--- src/rtl/id_ex_stage.sv ---
// Decode/execute boundary: register file with write-through, operand forwarding,
// load-use stall, early branch resolution and the ID/EX pipeline register.
module id_ex_stage #(
   parameter int NUM_REG        = 32,
   parameter int REG_ADDR_WIDTH = 5,
   parameter int REG_WIDTH      = 32,
   parameter int PC_WIDTH       = 32,
   parameter int NUM_FWD        = 3,
   parameter int CNT_WIDTH      = 16
) (
   input  logic                              clk,
   input  logic                              reset_n,
   input  logic                              id_valid,
   output logic                              id_ready,
   input  logic [PC_WIDTH-1:0]               id_pc,
   input  logic [REG_ADDR_WIDTH-1:0]         id_rs1,
   input  logic [REG_ADDR_WIDTH-1:0]         id_rs2,
   input  logic [REG_ADDR_WIDTH-1:0]         id_rd,
   input  logic                              id_rd_wr,
   input  logic                              id_is_load,
   input  logic                              id_is_branch,
   input  logic                              id_br_un,
   input  logic [1:0]                        id_br_type,
   input  logic [REG_WIDTH-1:0]              id_imm,
   input  logic [NUM_FWD-1:0]                fwd_valid,
   input  logic [NUM_FWD*REG_ADDR_WIDTH-1:0] fwd_rd,
   input  logic [NUM_FWD*REG_WIDTH-1:0]      fwd_data,
   input  logic                              wb_en,
   input  logic [REG_ADDR_WIDTH-1:0]         wb_rd,
   input  logic [REG_WIDTH-1:0]              wb_data,
   input  logic                              ex_ready,
   output logic                              ex_valid,
   output logic [PC_WIDTH-1:0]               ex_pc,
   output logic [REG_WIDTH-1:0]              ex_rs1_data,
   output logic [REG_WIDTH-1:0]              ex_rs2_data,
   output logic [REG_WIDTH-1:0]              ex_imm,
   output logic [REG_ADDR_WIDTH-1:0]         ex_rd,
   output logic                              ex_rd_wr,
   output logic                              ex_is_load,
   output logic                              pc_sel,
   output logic [PC_WIDTH-1:0]               pc_target,
   output logic                              IF_flush,
   output logic [CNT_WIDTH-1:0]              stall_cnt,
   output logic                              stall_state
);

   // Handshake: an instruction moves from ID into the ID/EX register on a clock
   // where id_valid & id_ready; ID/EX contents are consumed where ex_valid & ex_ready,
   // and are held unchanged while ex_valid & !ex_ready.

   typedef enum logic {RUN = 1'b0, STALL = 1'b1} stall_fsm_t;
   stall_fsm_t state, state_nxt;

   logic [REG_WIDTH-1:0] regs [NUM_REG];
   logic [REG_WIDTH-1:0] rs1_val, rs2_val;
   logic                 hazard, transfer, ex_load_en, lt, taken;

   // Youngest forward source wins, then write-through, then the array; x0 is always 0.
   function automatic logic [REG_WIDTH-1:0] pick_operand(
      input logic [REG_ADDR_WIDTH-1:0]         idx,
      input logic [REG_WIDTH-1:0]              rf_val,
      input logic [NUM_FWD-1:0]                fv,
      input logic [NUM_FWD*REG_ADDR_WIDTH-1:0] fr,
      input logic [NUM_FWD*REG_WIDTH-1:0]      fd,
      input logic                              we,
      input logic [REG_ADDR_WIDTH-1:0]         wr,
      input logic [REG_WIDTH-1:0]              wd
   );
      logic [REG_WIDTH-1:0] val;
      val = (we && wr == idx) ? wd : rf_val;
      for (int i = NUM_FWD - 1; i >= 0; i--) begin
         if (fv[i] && fr[i*REG_ADDR_WIDTH +: REG_ADDR_WIDTH] == idx)
            val = fd[i*REG_WIDTH +: REG_WIDTH];
      end
      if (idx == '0)
         val = '0;
      return val;
   endfunction

   always_comb begin
      rs1_val = pick_operand(id_rs1, regs[id_rs1], fwd_valid, fwd_rd, fwd_data,
                             wb_en, wb_rd, wb_data);
      rs2_val = pick_operand(id_rs2, regs[id_rs2], fwd_valid, fwd_rd, fwd_data,
                             wb_en, wb_rd, wb_data);
   end

   assign hazard     = ex_valid && ex_is_load && (ex_rd != '0) && id_valid &&
                       ((ex_rd == id_rs1) || (ex_rd == id_rs2));
   assign ex_load_en = !ex_valid || ex_ready;
   assign id_ready   = !hazard && ex_load_en;
   assign transfer   = id_valid && id_ready;

   always_comb begin
      lt    = id_br_un ? (rs1_val < rs2_val) : ($signed(rs1_val) < $signed(rs2_val));
      taken = 1'b0;
      case (id_br_type)
         2'b00:   taken = (rs1_val == rs2_val);
         2'b01:   taken = (rs1_val != rs2_val);
         2'b10:   taken = lt;
         default: taken = !lt;
      endcase
   end

   assign pc_sel    = reset_n && transfer && id_is_branch && taken;
   assign IF_flush  = pc_sel;
   assign pc_target = id_pc + PC_WIDTH'($signed(id_imm));

   always_ff @(posedge clk) begin
      if (!reset_n) begin
         for (int i = 0; i < NUM_REG; i++)
            regs[i] <= '0;
      end else if (wb_en && wb_rd != '0) begin
         regs[wb_rd] <= wb_data;
      end
   end

   // A bubble only clears ex_valid; stale data fields are never observed.
   always_ff @(posedge clk) begin
      if (!reset_n) begin
         ex_valid    <= 1'b0;
         ex_pc       <= '0;
         ex_rs1_data <= '0;
         ex_rs2_data <= '0;
         ex_imm      <= '0;
         ex_rd       <= '0;
         ex_rd_wr    <= 1'b0;
         ex_is_load  <= 1'b0;
      end else if (ex_load_en) begin
         ex_valid <= transfer;
         if (transfer) begin
            ex_pc       <= id_pc;
            ex_rs1_data <= rs1_val;
            ex_rs2_data <= rs2_val;
            ex_imm      <= id_imm;
            ex_rd       <= id_rd;
            ex_rd_wr    <= id_rd_wr;
            ex_is_load  <= id_is_load;
         end
      end
   end

   always_ff @(posedge clk) begin
      if (!reset_n)
         state <= RUN;
      else
         state <= state_nxt;
   end

   always_comb begin
      state_nxt = state;
      case (state)
         RUN:     if (id_valid && !id_ready) state_nxt = STALL;
         STALL:   if (!id_valid || id_ready) state_nxt = RUN;
         default: state_nxt = RUN;
      endcase
   end

   assign stall_state = (state == STALL);

   always_ff @(posedge clk) begin
      if (!reset_n)
         stall_cnt <= '0;
      else if (id_valid && !id_ready && stall_cnt != '1)
         stall_cnt <= stall_cnt + CNT_WIDTH'(1);
   end

endmodule

--- config.mk ---
export PLATFORM = ihp-sg13g2
export DESIGN_NAME = id_ex_stage
export DESIGN_NICKNAME = d
export VERILOG_FILES = /design/src/rtl/id_ex_stage.sv
export SDC_FILE = /design/constraint.sdc
export NUM_CORES = 2
export LEC_CHECK = 0
export BUFFER_PORTS_ARGS = -buffer_cell sg13g2_buf_2
export CORE_UTILIZATION = 40
export DETAILED_ROUTE_END_ITERATION = 7
export PLACE_DENSITY = 0.56
export SETUP_SLACK_MARGIN = 0.02
export SLEW_MARGIN = 20
export SYNTH_ARGS = -nofsm -noshare
export SYNTH_HDL_FRONTEND = slang
export SYNTH_SLANG_ARGS = --single-unit
export TNS_END_PERCENT = 100
--- constraint.sdc ---
create_clock -name clk -period 7.3 [get_ports clk]
set_input_delay 1.095 -clock clk [delete_from_list [all_inputs] [get_ports clk]]
set_output_delay 1.095 -clock clk [all_outputs]
set_load 0.02 [all_outputs]
==> load_flow_metrics.sql <==
INSERT INTO impl_metrics (metric_group, metric, value, unit) VALUES
('route', 'detailedRoute.firstPassIterationCount', '7', ''),
('worst_setup_path', 'cp.required', '6200', 'ps'),
('route', 'vias_per_cell', '6.62', ''),
('synthesis', 'synth.ff_latch_count', '1145', ''),
('timing', 'final_period_minus_worst_setup_slack', '6710', 'ps'),
('synthesis', 'yosys.area.top_type', 'sg13g2_dfrbpq_1', ''),
('die', 'die-height', '606', 'um'),
('run', 'cap_violations', '0', ''),
('global_route', 'grt_first_pass_wirelength', '557', 'mm'),
('hold_path', 'min_path_type', 'reg2reg', ''),
('timing', 'maxSlewHeadroom', '66.9', '%'),
('cts', 'latest_clock_arrival_within_the_worst_skew_pair', '450', 'ps'),
('global_route', 'grt-ovfl-total', '0', ''),
('layout', 'area_growth_syn_to_layout', '14.7', '%'),
('global_route', 'number_of_global_route_vias_before_repair', '63495', ''),
('cts', 'cts.path.max_buffers', '4', ''),
('worst_setup_path', 'cpMaxStageDelayCell', 'sg13g2_a221oi_1', ''),
('global_route', 'grt_antenna_before_repair', '0', ''),
('synthesis', 'synth_common_cells', 'sg13g2_nand2_1, sg13g2_o21ai_1, sg13g2_dfrbpq_1', ''),
('outcome', 'failing_checks', 'max-fanout violations', ''),
('worst_setup_path', 'path_class', 'in2out', ''),
('synthesis', 'netlist_top_cells_area', 'sg13g2_dfrbpq_1, sg13g2_nand2_1, sg13g2_mux4_1, sg13g2_o21ai_1, sg13g2_buf_1', ''),
('pwr', 'power_leakage', '11600', 'nW'),
('worst_setup_path', 'worst_setup_path_end_kind', 'primary output', ''),
('placed_design', 'place.detailed.instances', '9589', ''),
('route', 'routedLengthmetal2', '175', 'mm'),
('cts', 'cts_post_setup_buffers_inserted', '0', ''),
('route', 'vias', '64860', ''),
('timing', 'pins_over_their_fanout_limit', '1', ''),
('layout', 'area_of_all_placed_cells_without_fillers', '0.150', 'mm2'),
('worst_setup_path', 'crit_fanout', '8', ''),
('timing', 'report.final.slew_viol_count', '0', ''),
('placed_design', 'dpl_cell_area', '0.140', 'mm2'),
('cts', 'cts_repair_resize_count', '0', ''),
('synthesis', 'synthDistinctLibCells', '39', ''),
('route', 'dr_wl_metal3', '198', 'mm'),
('die', 'dieArea', '0.367', 'mm2'),
('synthesis', 'postSynth.topFlopCell', 'sg13g2_dfrbpq_1', ''),
('route', 'drt_drc_violations_left', '0', ''),
('worst_setup_path', 'critPathMaxStageDelay', '550', 'ps'),
('timing', 'grt_setup_unrepaired', 'false', ''),
('route', 'top_signal_layer_used', 'Metal5', ''),
('placed_design', 'global_placement_routability_congestion', '0.620', ''),
('route', 'finalWirelength', '401', 'mm'),
('outcome', 'outcome', 'finished with violations', ''),
('timing', 'max_slew.worst_pin.slew', '829', 'ps'),
('worst_setup_path', 'critical_path.n_buffers_inverters', '4', ''),
('die', 'start_util', '40.3', '%'),
('route', 'drtIter0Drc', '4724', ''),
('synthesis', 'synth_area_per_cell', '16.4', 'um2'),
('synthesis', 'yosys.area.top_type_share', '43.0', '%'),
('layout', 'antennaDiodeCount', '0', ''),
('hold_path', 'hold_path_depth', '2', ''),
('synthesis', 'synth-seq-area-share', '43.0', '%'),
('route', 'metal4_length', '24.8', 'mm'),
('cts', 'cts.clk_slew.worst_paths', '30', 'ps'),
('cts', 'cts_tree', 'done', ''),
('die', 'fp-row-count', '150', ''),
('timing', 'fin_crit_sh', '91.9', '%'),
('cts', 'cts_inserted_buffers', '193', ''),
('die', 'tapcell.inserted', '0', ''),
('worst_setup_path', 'worst-endpoint-arrival', '5620', 'ps'),
('worst_setup_path', 'timing.critical_path.cells', 'buf_2, buf_1, nor2_1, and2_1, buf_1, a221oi_1, a221oi_1, o21ai_1, nand2b_1, nand3_1, nor4_2, and4_1, nand4_1, o21ai_1, nor2_1, a221oi_1, mux2_1, buf_2', ''),
('synthesis', 'number_of_instances_in_the_synthesized_netlist', '7957', ''),
('cts', 'h-tree-depth', '5', ''),
('worst_setup_path', 'crit_family', 'simple AND/OR/NAND/NOR gates', ''),
('die', 'ioPinCount', '429', ''),
('route', 'antenna_violating_nets_post_route', '0', ''),
('cts', 'cts.hold.buffers_added', '0', ''),
('global_route', 'globalRouteTotalUtil', '13.6', '%'),
('pwr', 'total_power_per_unit_cell_area', '110', 'mW/mm2');
==> path summary, 6_finish.rpt <==
check / startpoint / endpoint / slack (ps)
setup / recovery: id_rs2[1] / IF_flush / 590
hold / removal: ex_pc[18] / ex_pc[18] / 300
setup reg to reg: ex_rd[2] / ex_rs1_data[21] / 4570
hold reg to reg: ex_pc[18] / ex_pc[18] / 300
==> cells in the final DEF (no fill, tap or decap), types with 47 or more instances in the layout <==
master,count
sg13g2_a21oi_1,316
sg13g2_inv_1,117
sg13g2_tiehi,1145
sg13g2_nor3_1,47
sg13g2_a221oi_1,107
sg13g2_mux2_1,266
sg13g2_buf_16,210
sg13g2_xnor2_1,65
sg13g2_o21ai_1,1223
sg13g2_nand2_1,2184
sg13g2_dfrbpq_1,1145
sg13g2_nor2_1,221
sg13g2_xor2_1,74
sg13g2_nand4_1,77
sg13g2_a22oi_1,125
sg13g2_nand3_1,237
sg13g2_and2_1,79
sg13g2_buf_1,997
sg13g2_a21o_1,50
sg13g2_mux4_1,387
sg13g2_buf_2,463
sg13g2_nand2b_1,79
==> metrics by stage <==
step / setup WS, ps / power [mW] / hold slack (ps) / utilization, %
2_1_floorplan: 2520 / 9.69 / 274 / -
3_3_place_gp: 702 / 10.1 / 286 / 43.3
3_5_place_dp: 725 / 10.1 / 290 / 43.3
4_1_cts: 672 / 16.4 / 298 / 46.3
5_1_grt: 430 / 16.7 / 310 / 46.3
6_report: 589 / 16.4 / 295 / 46.3
==> tightest hold or removal path, cell delays in order (launching register included) <==
cell and delay, ps:
sg13g2_dfrbpq_1 170, sg13g2_nand2_1 30, sg13g2_a21oi_1 50
==> cell families (layout without fill, tap and decap cells) <==
kind of cell | count (synthesis) | count (layout) | synth area share (%)
buf+inv | 1100 | 1799 | 8.31
flops | 1145 | 1145 | 43.0
other cells | 1 | 1145 | 0.00556
simple gates | 3095 | 3095 | 18.7
mux | 653 | 653 | 15.0
compound gates | 1824 | 1824 | 13.5
xor+xnor | 139 | 139 | 1.55
==> state kept, by name, indices dropped and copies added (netlist names) <==
name and cells:
stall_cnt 16, regs 992, ex_rd 5, ex_rs2_data 32, ex_pc 32, stall_state 1, ex_rs1_data 32, ex_valid 1
ex_imm 32, ex_rd_wr 1, ex_is_load 1
==> layer usage <==
metal	vias to the layer above	GRT usage (%)
Metal2	30644	29.2
Metal1	31309	-
Metal5	-	0.244
Metal3	2746	24.3
Metal4	161	0.802
==> power by group <==
group	internal, mW	switching [mW]	total [mW]
clock	4.19	2.14	6.34
sequential	8.60	0.0416	8.64
combinational	0.556	0.873	1.43
==> cell type report <==
class	instances	area, um2
Sequential cell	1145	56100
Clock buffer	210	9530
Tie cell	1145	8310
Clock inverter	1	5.44
Inverter	118	646
Timing Repair Buffer	1470	11600
Fill cell	19111	174000
Multi-Input combinational cell	5711	63500
Note: power is estimated with default switching activity, not from simulation.
